Note: the PDK is modified. The flow below ran on ASAP7 with modified .lib files, in which the cells' delays, pin capacitances and power were randomly rescaled. The results are therefore not those of the original ASAP7. The other PDK files (.lef, .gds, wire RC) are unchanged.

### config.mk
export PLATFORM = asap7
export DESIGN_NAME = branch_hazard_unit_flat
export DESIGN_NICKNAME = d
export VERILOG_FILES = /design/src/rtl/branch_hazard_unit_pkg.sv /design/src/rtl/branch_hazard_unit_if.sv /design/src/rtl/branch_hazard_unit_hazard_match.sv /design/src/rtl/branch_hazard_unit.sv /design/src/flat_wrapper.sv
export SDC_FILE = /design/constraint.sdc
export NUM_CORES = 1
export LEC_CHECK = 0
export ABC_AREA = 1
export ABC_CLOCK_PERIOD_IN_PS = 700
export CORE_MARGIN = 1
export CORE_UTILIZATION = 43
export CORNER = TC
export CTS_CLUSTER_SIZE = 8
export DETAILED_ROUTE_END_ITERATION = 6
export DONT_BUFFER_PORTS = 1
export PLACE_DENSITY = 0.61
export SETUP_SLACK_MARGIN = 30.0
export SKIP_LAST_GASP = 1
export SLEW_MARGIN = 20
export SYNTH_ARGS = -nofsm -noshare
export SYNTH_HDL_FRONTEND = slang
export SYNTH_SLANG_ARGS = --single-unit
export TC_NLDM_LIB_FILES = /design/modified/asap7sc7p5t_AO_RVT_TT_nldm_211120.lib /design/modified/asap7sc7p5t_INVBUF_RVT_TT_nldm_220122.lib /design/modified/asap7sc7p5t_OA_RVT_TT_nldm_211120.lib /design/modified/asap7sc7p5t_SIMPLE_RVT_TT_nldm_211120.lib /design/modified/asap7sc7p5t_SEQ_RVT_TT_nldm_220123.lib
### constraint.sdc
# times in ps, capacitances in fF
create_clock -name clk -period 700 [get_ports clk]
set_clock_uncertainty 15 [all_clocks]
set_input_delay 140 -clock clk [delete_from_list [all_inputs] [get_ports clk]]
set_output_delay 140 -clock clk [all_outputs]
set_load 2 [all_outputs]
### src/rtl/branch_hazard_unit_pkg.sv
// Shared WISC pipeline types for the decode-stage hazard logic.
// A tracking entry records whether a stage holds a register writer, whether it is a load, and its rd.
package wisc_pipe_pkg;

    localparam int unsigned REG_W = 3;

    typedef struct packed {
        logic             v;
        logic             ld;
        logic [REG_W-1:0] rd;
    } hz_entry_t;

    localparam hz_entry_t HZ_BUBBLE = '{v: 1'b0, ld: 1'b0, rd: '0};

endpackage

### src/rtl/branch_hazard_unit_if.sv
// Decode-side bundle between the ID stage controller and the branch hazard unit.
// The unit also exports its tracking entries for debug visibility.
interface branch_hazard_unit_if
    import wisc_pipe_pkg::*;
#(
    parameter int unsigned REG_W = wisc_pipe_pkg::REG_W,
    parameter int unsigned CNT_W = 16
);
    logic             id_valid;
    logic             id_is_branch;
    logic [REG_W-1:0] id_rs;
    logic [REG_W-1:0] id_rt;
    logic             id_rs_used;
    logic             id_rt_used;
    logic             id_reg_write;
    logic [REG_W-1:0] id_rd;
    logic             id_is_load;
    logic             pipe_stall_ext;
    logic             flush;
    logic             stall_fd;
    logic [CNT_W-1:0] stall_cnt;
    hz_entry_t        dbg_e_dx;
    hz_entry_t        dbg_e_xm;
    hz_entry_t        dbg_e_mw;

    modport master (
        output id_valid, id_is_branch, id_rs, id_rt, id_rs_used, id_rt_used,
               id_reg_write, id_rd, id_is_load, pipe_stall_ext, flush,
        input  stall_fd, stall_cnt, dbg_e_dx, dbg_e_xm, dbg_e_mw
    );

    modport slave (
        input  id_valid, id_is_branch, id_rs, id_rt, id_rs_used, id_rt_used,
               id_reg_write, id_rd, id_is_load, pipe_stall_ext, flush,
        output stall_fd, stall_cnt, dbg_e_dx, dbg_e_xm, dbg_e_mw
    );

endinterface

### src/rtl/branch_hazard_unit_hazard_match.sv
// Single producer/consumer match: an enabled consumer hits a valid entry writing its specifier.
// Load qualification is folded into the enable by the caller.
module hazard_match
    import wisc_pipe_pkg::*;
(
    input  logic             en,
    input  hz_entry_t        entry,
    input  logic [REG_W-1:0] spec,
    output logic             hit
);

    assign hit = en & entry.v & (entry.rd == spec);

endmodule

### src/rtl/branch_hazard_unit.sv
// Decode-stage stall generator for the WISC branch forwarding path.
// Tracks in-flight destinations in EX/MEM/WB and stalls ID when an operand cannot yet be forwarded.
module branch_hazard_unit
    import wisc_pipe_pkg::*;
#(
    parameter int unsigned REG_W = wisc_pipe_pkg::REG_W,
    parameter int unsigned CNT_W = 16
) (
    input logic           clk,
    input logic           rst_n,
    branch_hazard_unit_if.slave bus
);

    hz_entry_t        e_dx_q, e_xm_q, e_mw_q, e_dx_d;
    logic [CNT_W-1:0] cnt_q, cnt_d;

    logic h_br_dx, h_br_xm, h_lu_rs, h_lu_rt;
    logic stall;

    // Branches resolve in ID: an ALU result in EX, or load data in MEM, is not yet forwardable.
    hazard_match u_br_dx (
        .en    (bus.id_valid & bus.id_is_branch),
        .entry (e_dx_q),
        .spec  (bus.id_rs),
        .hit   (h_br_dx)
    );

    hazard_match u_br_xm (
        .en    (bus.id_valid & bus.id_is_branch & e_xm_q.ld),
        .entry (e_xm_q),
        .spec  (bus.id_rs),
        .hit   (h_br_xm)
    );

    hazard_match u_lu_rs (
        .en    (bus.id_valid & bus.id_rs_used & e_dx_q.ld),
        .entry (e_dx_q),
        .spec  (bus.id_rs),
        .hit   (h_lu_rs)
    );

    hazard_match u_lu_rt (
        .en    (bus.id_valid & bus.id_rt_used & e_dx_q.ld),
        .entry (e_dx_q),
        .spec  (bus.id_rt),
        .hit   (h_lu_rt)
    );

    // A squashed instruction never stalls.
    assign stall = (h_br_dx | h_br_xm | h_lu_rs | h_lu_rt) & ~bus.flush;

    always_comb begin
        e_dx_d = HZ_BUBBLE;
        if (bus.id_valid & bus.id_reg_write & ~stall & ~bus.flush) begin
            e_dx_d = '{v: 1'b1, ld: bus.id_is_load, rd: bus.id_rd[REG_W-1:0]};
        end
    end

    always_comb begin
        cnt_d = cnt_q;
        if (stall && !(&cnt_q)) begin
            cnt_d = cnt_q + 1'b1;
        end
    end

    always_ff @(posedge clk or negedge rst_n) begin
        if (!rst_n) begin
            e_dx_q <= HZ_BUBBLE;
            e_xm_q <= HZ_BUBBLE;
            e_mw_q <= HZ_BUBBLE;
            cnt_q  <= '0;
        end else if (!bus.pipe_stall_ext) begin
            e_dx_q <= e_dx_d;
            e_xm_q <= e_dx_q;
            e_mw_q <= e_xm_q;
            cnt_q  <= cnt_d;
        end
    end

    assign bus.stall_fd  = stall;
    assign bus.stall_cnt = cnt_q;
    assign bus.dbg_e_dx  = e_dx_q;
    assign bus.dbg_e_xm  = e_xm_q;
    assign bus.dbg_e_mw  = e_mw_q;

endmodule

### src/flat_wrapper.sv
// flat-port wrapper written by rule: the top's interface ports become plain ports
module branch_hazard_unit_flat import wisc_pipe_pkg::*;
#(
    parameter int unsigned REG_W = wisc_pipe_pkg::REG_W,
    parameter int unsigned CNT_W = 16
)
  (clk, rst_n, bus_id_valid, bus_id_is_branch, bus_id_rs, bus_id_rt, bus_id_rs_used, bus_id_rt_used, bus_id_reg_write, bus_id_rd, bus_id_is_load, bus_pipe_stall_ext, bus_flush, bus_stall_fd, bus_stall_cnt, bus_dbg_e_dx, bus_dbg_e_xm, bus_dbg_e_mw);
  branch_hazard_unit_if #(.REG_W(REG_W), .CNT_W(CNT_W)) bus_i ();
  input logic clk;
  input logic rst_n;
  input wire logic [$bits(bus_i.id_valid)-1:0] bus_id_valid;
  input wire logic [$bits(bus_i.id_is_branch)-1:0] bus_id_is_branch;
  input wire logic [$bits(bus_i.id_rs)-1:0] bus_id_rs;
  input wire logic [$bits(bus_i.id_rt)-1:0] bus_id_rt;
  input wire logic [$bits(bus_i.id_rs_used)-1:0] bus_id_rs_used;
  input wire logic [$bits(bus_i.id_rt_used)-1:0] bus_id_rt_used;
  input wire logic [$bits(bus_i.id_reg_write)-1:0] bus_id_reg_write;
  input wire logic [$bits(bus_i.id_rd)-1:0] bus_id_rd;
  input wire logic [$bits(bus_i.id_is_load)-1:0] bus_id_is_load;
  input wire logic [$bits(bus_i.pipe_stall_ext)-1:0] bus_pipe_stall_ext;
  input wire logic [$bits(bus_i.flush)-1:0] bus_flush;
  output wire logic [$bits(bus_i.stall_fd)-1:0] bus_stall_fd;
  output wire logic [$bits(bus_i.stall_cnt)-1:0] bus_stall_cnt;
  output wire logic [$bits(bus_i.dbg_e_dx)-1:0] bus_dbg_e_dx;
  output wire logic [$bits(bus_i.dbg_e_xm)-1:0] bus_dbg_e_xm;
  output wire logic [$bits(bus_i.dbg_e_mw)-1:0] bus_dbg_e_mw;
  assign bus_i.id_valid = bus_id_valid;
  assign bus_i.id_is_branch = bus_id_is_branch;
  assign bus_i.id_rs = bus_id_rs;
  assign bus_i.id_rt = bus_id_rt;
  assign bus_i.id_rs_used = bus_id_rs_used;
  assign bus_i.id_rt_used = bus_id_rt_used;
  assign bus_i.id_reg_write = bus_id_reg_write;
  assign bus_i.id_rd = bus_id_rd;
  assign bus_i.id_is_load = bus_id_is_load;
  assign bus_i.pipe_stall_ext = bus_pipe_stall_ext;
  assign bus_i.flush = bus_flush;
  assign bus_stall_fd = bus_i.stall_fd;
  assign bus_stall_cnt = bus_i.stall_cnt;
  assign bus_dbg_e_dx = bus_i.dbg_e_dx;
  assign bus_dbg_e_xm = bus_i.dbg_e_xm;
  assign bus_dbg_e_mw = bus_i.dbg_e_mw;
  branch_hazard_unit #(.REG_W(REG_W), .CNT_W(CNT_W)) u_core (.clk(clk), .rst_n(rst_n), .bus(bus_i));
endmodule
### asap7_excerpts/config.mk
# Excerpt of asap7/config.mk
# A value set with ?= is a default, which the design's own settings replace.
export DONT_USE_CELLS          = *x1p*_ASAP7* *xp*_ASAP7*
export DONT_USE_CELLS          += SDF* ICG*
export MIN_ROUTING_LAYER       ?= M2
export MIN_CLK_ROUTING_LAYER   ?= M4
export MAX_ROUTING_LAYER       ?= M7
### asap7_excerpts/tech.lef
# Excerpt of asap7/lef/asap7_tech_1x_201209.lef
LAYER M2
  TYPE ROUTING ;
  DIRECTION HORIZONTAL ;
  WIDTH 0.018 ;
  PITCH 0.045 0.036 ;
END M2
LAYER M3
  TYPE ROUTING ;
  DIRECTION VERTICAL ;
  PITCH 0.036 ;
  WIDTH 0.018 ;
END M3
LAYER M4
  TYPE ROUTING ;
  DIRECTION HORIZONTAL ;
  PITCH 0.048 ;
  WIDTH 0.024 ;
END M4
LAYER M5
  TYPE ROUTING ;
  DIRECTION VERTICAL ;
  PITCH 0.048 ;
  WIDTH 0.024 ;
END M5
LAYER M6
  TYPE ROUTING ;
  DIRECTION HORIZONTAL ;
  PITCH 0.064 ;
  WIDTH 0.032 ;
END M6
LAYER M7
  TYPE ROUTING ;
  DIRECTION VERTICAL ;
  PITCH 0.064 ;
  WIDTH 0.032 ;
  TYPE ROUTING ;
  DIRECTION VERTICAL ;
END M7
# Excerpt of asap7/lef/asap7sc7p5t_28_R_1x_220121a.lef
SITE asap7sc7p5t
  CLASS CORE ;
  SIZE 0.054 BY 0.270 ;
END asap7sc7p5t
### asap7_excerpts/setRC.tcl
# Excerpt of asap7/setRC.tcl
# kohm/um and fF/um, for estimates until the routed wires are extracted.
set_layer_rc -layer M2 -resistance 4.62311E-02 -capacitance 1.84542E-01
set_layer_rc -layer M3 -resistance 3.63251E-02 -capacitance 1.53955E-01
set_layer_rc -layer M4 -resistance 2.03083E-02 -capacitance 1.89434E-01
set_layer_rc -layer M5 -resistance 1.93005E-02 -capacitance 1.71593E-01
set_layer_rc -layer M6 -resistance 1.18619E-02 -capacitance 1.76146E-01
set_layer_rc -layer M7 -resistance 1.25311E-02 -capacitance 1.47030E-01
set_wire_rc -signal -resistance 3.23151E-02 -capacitance 1.73323E-01
set_wire_rc -clock -resistance 5.13971E-02 -capacitance 1.44549E-01
### asap7_excerpts/modified/cells.lib
/* Modified .lib (not the original ASAP7 values) */
/* An excerpt, not the whole library; the values are the modified ones that the flow read. It holds,
   for a selection of cell families, the type with the most instances after synthesis of the first
   run. Some cells of the worst setup path after layout of the first run are included. Delay tables
   are given for some arcs of that path, cut to the rows and columns near its slews and loads. The
   other tables are samples, cut to their first index points. All files have the units and
   conditions of the first. Other cells, attributes and tables are omitted. */
/* /design/modified/asap7sc7p5t_AO_RVT_TT_nldm_211120.lib (modified) */
library (asap7sc7p5t_AO_RVT_TT_nldm_211120) {
  delay_model : table_lookup;
  capacitive_load_unit (1,ff);
  leakage_power_unit : "1pW";
  time_unit : "1ps";
  voltage_unit : "1V";
  nom_voltage : 0.7;
  lu_table_template (delay_template_7x7_x1) {
    variable_1 : input_net_transition;
    variable_2 : total_output_net_capacitance;
  }
  power_lut_template (power_template_7x7_x1) {
    variable_1 : input_transition_time;
    variable_2 : total_output_net_capacitance;
  }
  cell (AOI21x1_ASAP7_75t_R) {
    area : 0.11664;
    leakage_power () {
      value : 66.0187;
    }
    pin (Y) {
      direction : output;
      function : "(!A1 * !B) + (!A2 * !B)";
      timing () {
        related_pin : "A2";
        timing_sense : negative_unate;
        timing_type : combinational;
        cell_fall (delay_template_7x7_x1) {
          index_1 ("10, 20");
          index_2 ("2.88, 5.76, 11.52");
          values ( \
            "12.9938, 19.9759, 33.897", \
            "15.0457, 22.0493, 35.9779" \
          );
        }
      }
      internal_power () {
        related_pin : "B";
        when : "(!A1 * !A2)";
        rise_power (power_template_7x7_x1) {
          index_1 ("5, 10");
          index_2 ("0.36, 0.72");
          values ( \
            "0.291706, 0.296245", \
            "0.285099, 0.290744" \
          );
        }
      }
    }
    pin (A1) {
      direction : input;
      capacitance : 1.40178;
    }
    pin (A2) {
      direction : input;
      capacitance : 1.21374;
    }
    pin (B) {
      direction : input;
      capacitance : 1.42931;
    }
  }
}
/* /design/modified/asap7sc7p5t_INVBUF_RVT_TT_nldm_220122.lib (modified) */
library (asap7sc7p5t_INVBUF_RVT_TT_nldm_211120) {
  lu_table_template (delay_template_7x7_x1) {
    variable_1 : input_net_transition;
    variable_2 : total_output_net_capacitance;
  }
  cell (BUFx2_ASAP7_75t_R) {
    area : 0.0729;
    leakage_power () {
      value : 103.684;
    }
    pin (Y) {
      direction : output;
      function : "A";
      timing () {
        related_pin : "A";
        timing_sense : positive_unate;
        timing_type : combinational;
        cell_rise (delay_template_7x7_x1) {
          index_1 ("5, 10, 20");
          index_2 ("1.44, 2.88");
          values ( \
            "15.768, 18.8551", \
            "17.4231, 20.4454", \
            "20.4311, 23.4738" \
          );
        }
      }
    }
    pin (A) {
      direction : input;
      capacitance : 0.518251;
    }
  }
  cell (INVx1_ASAP7_75t_R) {
    area : 0.04374;
    leakage_power () {
      value : 31.7185;
    }
    pin (Y) {
      direction : output;
      function : "!A";
      timing () {
        related_pin : "A";
        timing_sense : negative_unate;
        timing_type : combinational;
        cell_rise (delay_template_7x7_x1) {
          index_1 ("5, 10");
          index_2 ("0.72, 1.44, 2.88");
          values ( \
            "4.55872, 6.49523, 10.2798", \
            "5.74158, 7.66649, 11.4265" \
          );
        }
      }
    }
    pin (A) {
      direction : input;
      capacitance : 0.607529;
    }
  }
}
/* /design/modified/asap7sc7p5t_OA_RVT_TT_nldm_211120.lib (modified) */
library (asap7sc7p5t_OA_RVT_TT_nldm_211120) {
  lu_table_template (delay_template_7x7_x1) {
    variable_1 : input_net_transition;
    variable_2 : total_output_net_capacitance;
  }
  cell (OAI21x1_ASAP7_75t_R) {
    area : 0.11664;
    leakage_power () {
      value : 68.6416;
    }
    pin (Y) {
      direction : output;
      function : "(!A1 * !A2) + (!B)";
      timing () {
        related_pin : "A1";
        timing_sense : negative_unate;
        timing_type : combinational;
        cell_rise (delay_template_7x7_x1) {
          index_1 ("5, 10");
          index_2 ("0.72, 1.44");
          values ( \
            "9.09181, 11.5996", \
            "10.4268, 12.9598" \
          );
        }
      }
    }
    pin (A1) {
      direction : input;
      capacitance : 1.50174;
    }
    pin (A2) {
      direction : input;
      capacitance : 1.28587;
    }
    pin (B) {
      direction : input;
      capacitance : 1.68843;
    }
  }
}
/* /design/modified/asap7sc7p5t_SIMPLE_RVT_TT_nldm_211120.lib (modified) */
library (asap7sc7p5t_SIMPLE_RVT_TT_nldm_211120) {
  lu_table_template (delay_template_7x7_x1) {
    variable_1 : input_net_transition;
    variable_2 : total_output_net_capacitance;
  }
  power_lut_template (power_template_7x7_x1) {
    variable_1 : input_transition_time;
    variable_2 : total_output_net_capacitance;
  }
  cell (AND3x1_ASAP7_75t_R) {
    area : 0.08748;
    leakage_power () {
      value : 74.5624;
    }
    pin (Y) {
      direction : output;
      function : "(A * B * C)";
      timing () {
        related_pin : "A";
        timing_sense : positive_unate;
        timing_type : combinational;
        cell_rise (delay_template_7x7_x1) {
          index_1 ("5, 10, 20");
          index_2 ("0.72, 1.44, 2.88");
          values ( \
            "15.7703, 18.4936, 23.151", \
            "16.7033, 19.4607, 24.0646", \
            "18.7669, 21.445, 26.0942" \
          );
        }
      }
    }
    pin (A) {
      direction : input;
      capacitance : 0.748989;
    }
    pin (B) {
      direction : input;
      capacitance : 0.702329;
    }
    pin (C) {
      direction : input;
      capacitance : 0.701408;
    }
  }
  cell (NAND2x1_ASAP7_75t_R) {
    area : 0.08748;
    leakage_power () {
      value : 41.9683;
    }
    pin (Y) {
      direction : output;
      function : "(!A) + (!B)";
      timing () {
        related_pin : "A";
        timing_sense : negative_unate;
        timing_type : combinational;
        cell_rise (delay_template_7x7_x1) {
          index_1 ("5, 10, 20, 40");
          index_2 ("0.72, 1.44, 2.88, 5.76");
          values ( \
            "10.3771, 13.3413, 19.1228, 30.5845", \
            "12.0925, 15.154, 20.9162, 32.3863", \
            "15.7507, 18.7545, 24.5881, 36.0576", \
            "21.3315, 25.3203, 32.1452, 43.7216" \
          );
        }
      }
    }
    pin (A) {
      direction : input;
      capacitance : 0.940674;
    }
    pin (B) {
      direction : input;
      capacitance : 0.940814;
    }
  }
  cell (NOR2x1_ASAP7_75t_R) {
    area : 0.08748;
    leakage_power () {
      value : 72.2153;
    }
    pin (Y) {
      direction : output;
      function : "(!A * !B)";
      timing () {
        related_pin : "B";
        timing_sense : negative_unate;
        timing_type : combinational;
        cell_fall (delay_template_7x7_x1) {
          index_1 ("10, 20, 40");
          index_2 ("0.72, 1.44, 2.88");
          values ( \
            "7.52054, 9.57961, 13.6492", \
            "9.69614, 12.3123, 16.4896", \
            "12.681, 16.2468, 21.7496" \
          );
        }
      }
      internal_power () {
        related_pin : "B";
        rise_power (power_template_7x7_x1) {
          index_1 ("5, 10, 20");
          index_2 ("0.72, 1.44");
          values ( \
            "0.16878, 0.172088", \
            "0.163429, 0.168519", \
            "0.159755, 0.162467" \
          );
        }
      }
    }
    pin (A) {
      direction : input;
      capacitance : 1.0314;
    }
    pin (B) {
      direction : input;
      capacitance : 1.0477;
    }
  }
  cell (NOR2x2_ASAP7_75t_R) {
    area : 0.1458;
    pin (Y) {
      direction : output;
      function : "(!A * !B)";
      timing () {
        related_pin : "A";
        timing_sense : negative_unate;
        timing_type : combinational;
        cell_rise (delay_template_7x7_x1) {
          index_1 ("5, 10, 20");
          index_2 ("2.88, 5.76");
          values ( \
            "10.2217, 14.942", \
            "11.4882, 16.2321", \
            "13.7438, 18.5235" \
          );
        }
      }
    }
    pin (A) {
      direction : input;
      capacitance : 1.98871;
    }
    pin (B) {
      direction : input;
      capacitance : 2.11235;
    }
  }
  cell (OR2x2_ASAP7_75t_R) {
    area : 0.08748;
    leakage_power () {
      value : 79.5986;
    }
    pin (Y) {
      direction : output;
      function : "(A) + (B)";
      timing () {
        related_pin : "A";
        timing_sense : positive_unate;
        timing_type : combinational;
        cell_rise (delay_template_7x7_x1) {
          index_1 ("5, 10");
          index_2 ("1.44, 2.88");
          values ( \
            "13.6438, 16.1316", \
            "14.9447, 17.4443" \
          );
        }
      }
    }
    pin (A) {
      direction : input;
      capacitance : 0.643531;
    }
    pin (B) {
      direction : input;
      capacitance : 0.66137;
    }
  }
  cell (TIEHIx1_ASAP7_75t_R) {
    area : 0.04374;
    leakage_power () {
      value : 0.797918;
    }
    pin (H) {
      direction : output;
      function : "1";
    }
  }
  cell (XOR2x2_ASAP7_75t_R) {
    area : 0.16038;
    leakage_power () {
      value : 201.008;
    }
    pin (Y) {
      direction : output;
      function : "(A * !B) + (!A * B)";
      timing () {
        related_pin : "A";
        timing_sense : positive_unate;
        timing_type : combinational;
        when : "!B";
        cell_rise (delay_template_7x7_x1) {
          index_1 ("5, 10");
          index_2 ("1.44, 2.88");
          values ( \
            "18.5898, 21.7426", \
            "19.5633, 22.7139" \
          );
        }
      }
    }
    pin (A) {
      direction : input;
      capacitance : 1.15105;
    }
    pin (B) {
      direction : input;
      capacitance : 1.21504;
    }
  }
}
/* /design/modified/asap7sc7p5t_SEQ_RVT_TT_nldm_220123.lib (modified) */
library (asap7sc7p5t_SEQ_RVT_TT_nldm_220123) {
  lu_table_template (delay_template_7x7) {
    variable_1 : input_net_transition;
    variable_2 : total_output_net_capacitance;
  }
  power_lut_template (passive_power_template_7x1) {
    variable_1 : input_transition_time;
  }
  cell (DFFASRHQNx1_ASAP7_75t_R) {
    area : 0.37908;
    leakage_power () {
      value : 144.278;
    }
    pin (QN) {
      direction : output;
      function : "IQN";
      timing () {
        related_pin : "CLK";
        timing_sense : non_unate;
        timing_type : rising_edge;
        cell_rise (delay_template_7x7) {
          index_1 ("5, 10, 20");
          index_2 ("0.72, 1.44");
          values ( \
            "37.9516, 41.7897", \
            "39.2279, 43.0647", \
            "41.7109, 45.5605" \
          );
        }
      }
    }
    pin (CLK) {
      direction : input;
      capacitance : 0.523076;
      internal_power () {
        when : "(!D * !RESETN * !SETN * !QN)";
        rise_power (passive_power_template_7x1) {
          index_1 ("5, 10");
          values ( \
            "0.173559, 0.17167" \
          );
        }
      }
    }
    pin (D) {
      direction : input;
      capacitance : 0.634697;
    }
    pin (RESETN) {
      direction : input;
      capacitance : 0.835963;
    }
    pin (SETN) {
      direction : input;
      capacitance : 1.21978;
    }
    ff (IQN,IQNN) {
      clear : "!SETN";
      clocked_on : "CLK";
      next_state : "!D";
      preset : "!RESETN";
    }
  }
}
The following results are with the modified .lib, not the original.
; Cells and area after synthesis of the first run, for the excerpt's cell types
[synth_cell_usage]
columns = cell_type, count, total_area_um2
row1 = INVx1, 38, 1.662
row2 = DFFASRHQNx1, 31, 11.751
row3 = NOR2x1, 31, 2.712
row4 = AOI21x1, 18, 2.100
row5 = AND3x1, 14, 1.225
row6 = NAND2x1, 13, 1.137
row7 = XOR2x2, 8, 1.283
row8 = NOR2x2, 6, 0.875
row9 = OAI21x1, 5, 0.583
row10 = BUFx2, 4, 0.292
row11 = OR2x2, 2, 0.175
row12 = TIEHIx1, 1, 0.044
row13 = other types (16), 47, 5.278
row14 = total, 218, 29.116

; Slew, load and delay along the final worst setup path of the first run
; Loads are pin plus wire capacitance. Wire resistance can move a delay away from a plain table lookup.
[layout_path_start]
path_kind = input port to output port
input_arrival_ps = 140.0
[layout_path_arcs]
columns = cell_type, pins, edge_in_out, wire_delay_in_ps, input_transition_ps, fanout, output_load_fF, arc_delay_ps
row1 = NAND2x1, A->Y, fall->rise, 0.3, 0.9, 2, 2.55, 16.3
row2 = NOR2x1, B->Y, rise->fall, 0.2, 29.1, 1, 0.95, 12.0
row3 = NAND2x1, A->Y, fall->rise, 0.1, 11.8, 1, 1.13, 14.5
row4 = NOR2x1, B->Y, rise->fall, 0.1, 16.9, 1, 2.12, 13.3
row5 = NOR2x2, A->Y, fall->rise, 0.2, 17.4, 3, 3.67, 14.3
row6 = AOI21x1, A2->Y, rise->fall, 0.4, 17.9, 3, 4.42, 18.2
[layout_capture]
t_arrival_ps = 230.1
required_time_ps = 545.0
path_slack_ps = 314.9

The following results are with the modified .lib, not the original.
==> metrics.md, run 1 <==
| Metric | Value |
|---|---|
| Register area share after synthesis | `0.4036` |
| Sequential power share | `0.380` |
| Slew HR | `0.5445` |
| Worst Hold Class | `reg -> reg` |
| Worst path arrival time | `230 ps` |
| Vias in the first global route | `1699` |
| Setup TNS | `0 ps` |
| Buf/Inv on CP | `0` |
| # port buffers | `0` |
| Clock buffer count from CTS | `5` |
| First-pass DRT Iterations | `2` |
| Die area | `around 100 um2` |
| Xor-xnor portion of the synthesized cell area | `0.06159` |
| Worst path slowest cell | `AOI21x1` |
| Final Critical Period | `385.1 ps` |
| Routed Antenna Nets | `0` |
| # Post-CTS Setup Buffers | `0` |
| Share of cells above drive strength 1 | `0.1895` |
| Max VDD drop | `~0.72 mV` |
| Complex-gate fraction of the synthesized area | `0.1302` |
| Most common cell after layout, fill and taps aside | `INVx1` |
| Core Box Area | `between 60 and 70 um2` |
| Synth area leaders | `DFFASRHQNx1 (40%), NOR2x1 (9.3%), AOI21x1 (7.2%)` |
| Min-Delay Startpoint | `u_core.bus.stall_cnt[2]$_DFFE_PN0P_` |
| Post-synthesis adder-cell area fraction | `0` |
| Status | `complete, no violations` |
| Worst R2R End | `u_core.bus.stall_cnt[11]$_DFFE_PN0P_` |
| Syn Area/Cell | `0.1336 um2` |
| Top cell type's share of synthesized area | `0.4036` |
| Startpoint Class | `input port` |
| Max Clock Freq | `2597 MHz` |
| Slew Limit Fails | `0` |
| Num ports | `51` |
| WL final | `483 um` |
| GRT Util Overall | `0.06209` |
| Area grow syn2layout | `9.615%` |
| Total leakage power | `0.01442 uW` |
| Commonest cells after routing, fill and taps aside | `INVx1 (38), NOR2x1 (31), DFFASRHQNx1 (31), TIEHIx1 (31), AOI21x1 (18)` |
| Clock buffer depth | `2` |
| R2R Setup Slk | `381 ps` |
| Hold path endpoint | `u_core.bus.stall_cnt[2]$_DFFE_PN0P_` |
| Main combinational cell family by area after synthesis | `simple AND/OR/NAND/NOR gates` |
| Total gr overflow | `0` |
| CP Class | `in -> out` |
| WL/cell | `roughly 1.6 um` |
| N_diodes | `0` |
| Int Pwr | `37.58 uW` |
| First-pass GRT wire length | `795 um` |
| Top Family by Delay on Critical Path | `simple AND/OR/NAND/NOR gates` |
| #FFs+latches synth | `31` |
| Via Count | `between 1500 and 2000` |
| TritonCTS sink count | `31` |
| Crit end category | `primary output` |
| Switching Share | `0.4464` |
| CTS tree | `built` |
| Unrepaired setup endpoints after global routing | `false` |
| Power, Total | `67.90 uW` |
| Initial drt markers | `24` |
| Asr flop ratio synth | `1.000` |
| H-tree depth | `2` |
| Drt drc | `0` |
| Cells along the critical path | `NAND2x1 -> NOR2x1 -> NAND2x1 -> NOR2x1 -> NOR2x2 -> AOI21x1` |
| Worst-path clk slew | `31 ps` |
| Final Net Count | `266` |
| Chip height | `10.23 um` |
| Largest net degree at the start of global routing | `32` |
| FF-to-FF path depth | `9` |
| Hold Crit Depth | `1` |
| HPWL Detailed | `369.8 um` |
| Final setup viols | `0` |
| Root Driver | `BUFx2` |
| Worst-Margin Slew | `145.8 ps` |
| Ys flop type | `DFFASRHQNx1` |
| Comb pwr share | `0.164` |
| Synth warnings | `1` |
| Post-Synthesis Cells | `~220` |
| Slowest stage delay, CP | `18 ps` |
| Area leader, netlist | `DFFASRHQNx1` |
| Final GP Congestion | `about 0.53` |
| Layout filler cell count | `383` |
| # resized after CTS | `0` |
| Crit. path cell count | `6` |
| PD cells | `approximately 2100 nW/um2` |
| MaxCap Viol Count | `0` |
| Starting Density | `0.4408` |
| Via/cell ratio | `5.812` |
| Cell row count | `30` |
| Worst-path maximum fanout | `3` |
| Psw | `30.31 uW` |
| Netlist Area Pre-Place | `just under 30 um2` |
| Clock power share | `0.456` |
| Critical Path RT | `545 ps` |
| Worst-Skew Late Latency | `slightly below 50 ps` |
| Die outline width | `10.23 um` |
| Critical R2R Launch | `u_core.bus.dbg_e_xm[1]$_DFFE_PN0N_` |
| Simple-Gate Fraction of Synth Area | `0.3150` |
| CTS Hold Buffers Added | `0` |
| Final Hold Viols | `0` |
| Fin crit share | `0.5502` |
| Library cells used by synthesis | `28` |
sequential cells by signal (all words and copies together), names as in the netlist:
name / count
u_core.bus.stall_cnt: 16
u_core.bus.dbg_e_xm: 5
u_core.bus.dbg_e_dx: 5
u_core.bus.dbg_e_mw: 5
how the worst max path moves through the flow:
| stage | start | to |
|---|---|---|
| after floorplan | bus_id_valid | bus_stall_fd |
| after global placement | bus_id_valid | bus_stall_fd |
| after detailed placement | bus_id_rs[0] | u_core.bus.stall_cnt[11]$_DFFE_PN0P_ |
| after CTS | bus_id_valid | bus_stall_fd |
| after global routing | bus_id_valid | bus_stall_fd |
| final | bus_id_valid | bus_stall_fd |
power groups by stage:
stage	registers [uW]	logic (uW)	clock network (uW)
2_1_floorplan	26.1	12.4	0
3_3_place_gp	26.6	11.2	0
3_5_place_dp	26.6	11.2	0
4_1_cts	25.8	11.2	32.0
5_1_grt	26.0	11.9	33.0
6_report	25.8	11.1	31.0
layer usage:
layer / up-vias / routed length, um / track usage
M7: - / 0 / 0
M6: 0 / 0 / 0
M5: 0 / 27 / 0.02294
M4: 32 / 65 / 0.03726
M3: 107 / 206 / 0.1091
M2: 957 / 184 / 0.1384
M1: 694 / - / -
cells in the mapped netlist, drive strengths merged, types with 5 or more instances:
cell type  instances
NAND2             17
AOI21             18
DFFASRHQN         31
NOR2              37
OAI21              5
INV               39
XOR2              10
AO21              11
AND2              13
AND3              16
BUF                8
AND4               5
logic make-up after synthesis:
logic type,Yosys count
AOI/OAI and AO/OA,35
buffers and inverters,47
and+or+nand+nor,93
xor gates and xnor gates,11
other,1
DFF,31
area by class of cell:
type                    instances  area, um2  area share
multi-input cells             139      14.76      0.4623
clock inverters                 3     0.2187    0.006852
clock buffers                   5     0.3645     0.01142
tie cells                      31      1.356     0.04249
inverters                      39      1.720     0.05391
flip-flops and latches         31      11.75      0.3682
well taps                      60      1.750     0.05482
per-stage QoR:
stage	instances	worst slack [ps]	area, um2	hold slack (ps)	util
after global routing	308	310.4	31.92	32.99	0.4832
after detailed placement	300	313.4	31.33	32.62	0.4744
after global placement	300	313.4	31.33	32.03	0.4744
after CTS	308	313.9	31.92	31.87	0.4832
final	308	314.9	31.92	32.32	0.4832
after floorplan	248	320.1	30.43	30.54	-
worst reg2reg max path: cells and delay by family (launching register included):
family,cells,stage delay (ps)
and+or+nand+nor,8,165
AOI/OAI and AO/OA,1,66
DFF,1,60
No activity file was read; power rests on OpenSTA's default activity.
==> run 2: changes to the inputs <==
--- a/config.mk
+++ b/config.mk
@@ -6,14 +6,14 @@
 export NUM_CORES = 1
 export LEC_CHECK = 0
 export ABC_AREA = 1
-export ABC_CLOCK_PERIOD_IN_PS = 700
+export ABC_CLOCK_PERIOD_IN_PS = 350
 export CORE_MARGIN = 1
 export CORE_UTILIZATION = 43
 export CORNER = TC
 export CTS_CLUSTER_SIZE = 8
 export DETAILED_ROUTE_END_ITERATION = 6
 export DONT_BUFFER_PORTS = 1
-export PLACE_DENSITY = 0.61
+export PLACE_DENSITY = 0.63
 export SETUP_SLACK_MARGIN = 30.0
 export SKIP_LAST_GASP = 1
 export SLEW_MARGIN = 20
==> constraint.sdc (replaced) <==
# times in ps, capacitances in fF
create_clock -name clk -period 350 [get_ports clk]
set_clock_uncertainty 15 [all_clocks]
set_input_delay 70 -clock clk [delete_from_list [all_inputs] [get_ports clk]]
set_output_delay 70 -clock clk [all_outputs]
set_load 2 [all_outputs]
The following results are with the modified .lib, not the original.
==> metrics.md, run 2 (synthesis gave the netlist of run 1 again) <==
| Metric | Value |
|---|---|
| Status | `complete, no violations (unchanged)` |
| Psw | `59.46 uW (was 30.31 uW)` |
| Setup TNS | `0 ps (unchanged)` |
| Share of cells above drive strength 1 | `0.1960 (was 0.1895)` |
| Fin cells | `310 (was 308)` |
| N_diodes | `0 (unchanged)` |
| Num ports | `51 (unchanged)` |
| Via Count | `1794 (was 1790)` |
| Crit end category | `primary output (unchanged)` |
| # resized after CTS | `0 (unchanged)` |
| Startpoint Class | `register (was input port)` |
| Via/cell ratio | `5.787 (was 5.812)` |
| Worst path slowest cell | `DFFASRHQNx1 (was AOI21x1)` |
| Final GP Congestion | `0.5075 (was 0.5259)` |
| Final Critical Period | `slightly below 300 ps` |
| Critical Path RT | `265 ps (was 545 ps)` |
| TritonCTS sink count | `31 (unchanged)` |
| Unrepaired setup endpoints after global routing | `false (unchanged)` |
| Starting Density | `0.4408 (unchanged)` |
| Clock buffer count from CTS | `5 (unchanged)` |
| Root Driver | `BUFx2 (unchanged)` |
| CTS tree | `built (unchanged)` |
| Layout filler cell count | `361 (was 383)` |
| Cell mode on critical path | `NOR2x2` |
| Chip height | `10.23 um (unchanged)` |
| Die area | `104.6 um2 (unchanged)` |
| Slew HR | `0.5638 (was 0.5445)` |
| Switching Share | `0.4301 (was 0.4464)` |
| Max reg flops | `16 (unchanged)` |
| Int Pwr | `78.76 uW (was 37.58 uW)` |
| Cell row count | `30 (unchanged)` |
| Worst Hold Class | `in -> reg (was reg -> reg)` |
| Core Box Area | `66.05 um2 (unchanged)` |
| PD cells | `4302 nW/um2 (was 2128 nW/um2)` |
| WL/cell | `1.577 um (was 1.568 um)` |
| Most common cell after layout, fill and taps aside | `INVx1 (unchanged)` |
| Worst-Margin Slew | `139.6 ps (was 145.8 ps)` |
| Routed Antenna Nets | `0 (unchanged)` |
| # port buffers | `0 (unchanged)` |
| WL final | `489 um (was 483 um)` |
| MaxCap Viol Count | `0 (unchanged)` |
| Final Hold Viols | `0 (unchanged)` |
| H-tree depth | `2 (unchanged)` |
| Max Clock Freq | `3461 MHz` |
| Vias in the first global route | `1688 (was 1699)` |
| Placed insts | `302 (was 300)` |
| Fin crit share | `0.8255` |
| # Post-CTS Setup Buffers | `0 (unchanged)` |
| Commonest cells after routing, fill and taps aside | `INVx1 (38), NOR2x1 (31), DFFASRHQNx1 (31), TIEHIx1 (31), AOI21x1 (18) (unchanged)` |
| CP Class | `reg -> out (was in -> out)` |
| Worst path arrival time | `204 ps (was 230 ps)` |
| First-pass GRT wire length | `805 um (was 795 um)` |
| Area grow syn2layout | `10.37% (was 9.615%)` |
| Drt drc | `0 (unchanged)` |
| First-pass DRT Iterations | `3 (was 2)` |
| Slowest stage delay, CP | `63 ps (was 18 ps)` |
| Total leakage power | `0.01479 uW (was 0.01442 uW)` |
| Max VDD drop | `1.430 mV (was 0.7150 mV)` |
| Final Net Count | `269 (was 266)` |
| GRT Util Overall | `0.06266 (was 0.06209)` |
| HPWL Detailed | `378.5 um (was 369.8 um)` |
| Largest net degree at the start of global routing | `32 (unchanged)` |
| CTS Hold Buffers Added | `1 (was 0)` |
| Initial drt markers | `32 (was 24)` |
| Worst-path clk slew | `29 ps (was 31 ps)` |
| Comb pwr share | `0.178 (was 0.164)` |
| Final setup viols | `0 (unchanged)` |
| Worst-Skew Late Latency | `47 ps (was 49 ps)` |
| Sequential power share | `0.374 (was 0.380)` |
| Cells along the critical path | `XOR2x2 -> NAND2x2 -> NOR2x2 -> NOR2x2 -> AOI21x1 (was NAND2x1 -> NOR2x1 -> NAND2x1 -> NOR2x1 -> NOR2x2 -> AOI21x1)` |
| Slew Limit Fails | `0 (unchanged)` |
| Total gr overflow | `0 (unchanged)` |
| Worst-path maximum fanout | `4 (was 3)` |
| Die outline width | `10.23 um (unchanged)` |
| Clock buffer depth | `2 (unchanged)` |
| Clock power share | `0.448 (was 0.456)` |
[run 2: changes by cell type in the layout (fill, tap and decap cells not counted), sizes merged]
cell  previous run  this run
BUF              5         9
INV             42        40
[run 2: worst max-delay path, delay by kind of cell (launching register included)]
family	cells	cell delay, ps
AOI/OAI and AO/OA	1	24
DFF	1	63
xor gates and xnor gates	1	36
and+or+nand+nor	3	32
[run 2: stage by stage]
step	setup WS [ps]	area (um2)	power, uW	hold slack (ps)	util
final	61.09	32.13	138.2	6.234	0.4865
after global routing	51.16	32.13	144.4	2.687	0.4865
after CTS	58.28	32.13	140.4	4.782	0.4865
after detailed placement	80.00	31.51	75.68	32.09	0.4770
after global placement	82.65	31.51	75.60	32.82	0.4770
after floorplan	87.18	30.43	77.03	30.54	-
[run 2: power by group through the flow]
stage,Sequential [uW],Clock [uW],Combinational [uW]
after floorplan,52.2,0,24.8
after global routing,51.9,66.3,26.2
final,51.6,62.0,24.6
after CTS,51.7,63.7,24.9
after detailed placement,53.3,0,22.4
after global placement,53.2,0,22.4
[run 2: worst paths after layout]
kind | start | to | slack (ps) | cells past startpoint
worst max-delay path | u_core.bus.dbg_e_dx[1]$_DFFE_PN0N_ | bus_stall_fd | 61 | 5
worst min-delay path | bus_id_rd[2] | u_core.bus.dbg_e_dx[2]$_DFFE_PN0N_ | 6 | 2
worst max register to register | u_core.bus.stall_cnt[0]$_DFFE_PN0P_ | u_core.bus.stall_cnt[12]$_DFFE_PN0P_ | 76 | 7
worst min register to register | u_core.bus.stall_cnt[2]$_DFFE_PN0P_ | u_core.bus.stall_cnt[2]$_DFFE_PN0P_ | 31 | 1
max in group asynchronous | rst_n | u_core.bus.dbg_e_mw[0]$_DFFE_PN0N_ | 254 | 1
min in group asynchronous | rst_n | u_core.bus.stall_cnt[7]$_DFFE_PN0P_ | 38 | 1
[run 2: final cells by class]
type / instances / area [um2] / share of cell area
tie cells: 31 / 1.356 / 0.04220
clock buffers: 6 / 0.4811 / 0.01497
multi-input cells: 139 / 14.76 / 0.4592
repair buffers: 3 / 0.2479 / 0.007713
well taps: 60 / 1.750 / 0.05445
clock inverters: 1 / 0.07290 / 0.002269
flip-flops and latches: 31 / 11.75 / 0.3657
inverters: 39 / 1.720 / 0.05354
[run 2: metal layers]
layer | vias to the layer above | global-route usage | routed length (um)
M6 | 0 | 0 | 0
M5 | 0 | 0.02419 | 34
M4 | 33 | 0.03325 | 65
M3 | 109 | 0.1060 | 200
M7 | - | 0 | 0
M2 | 952 | 0.1477 | 190
M1 | 700 | - | -
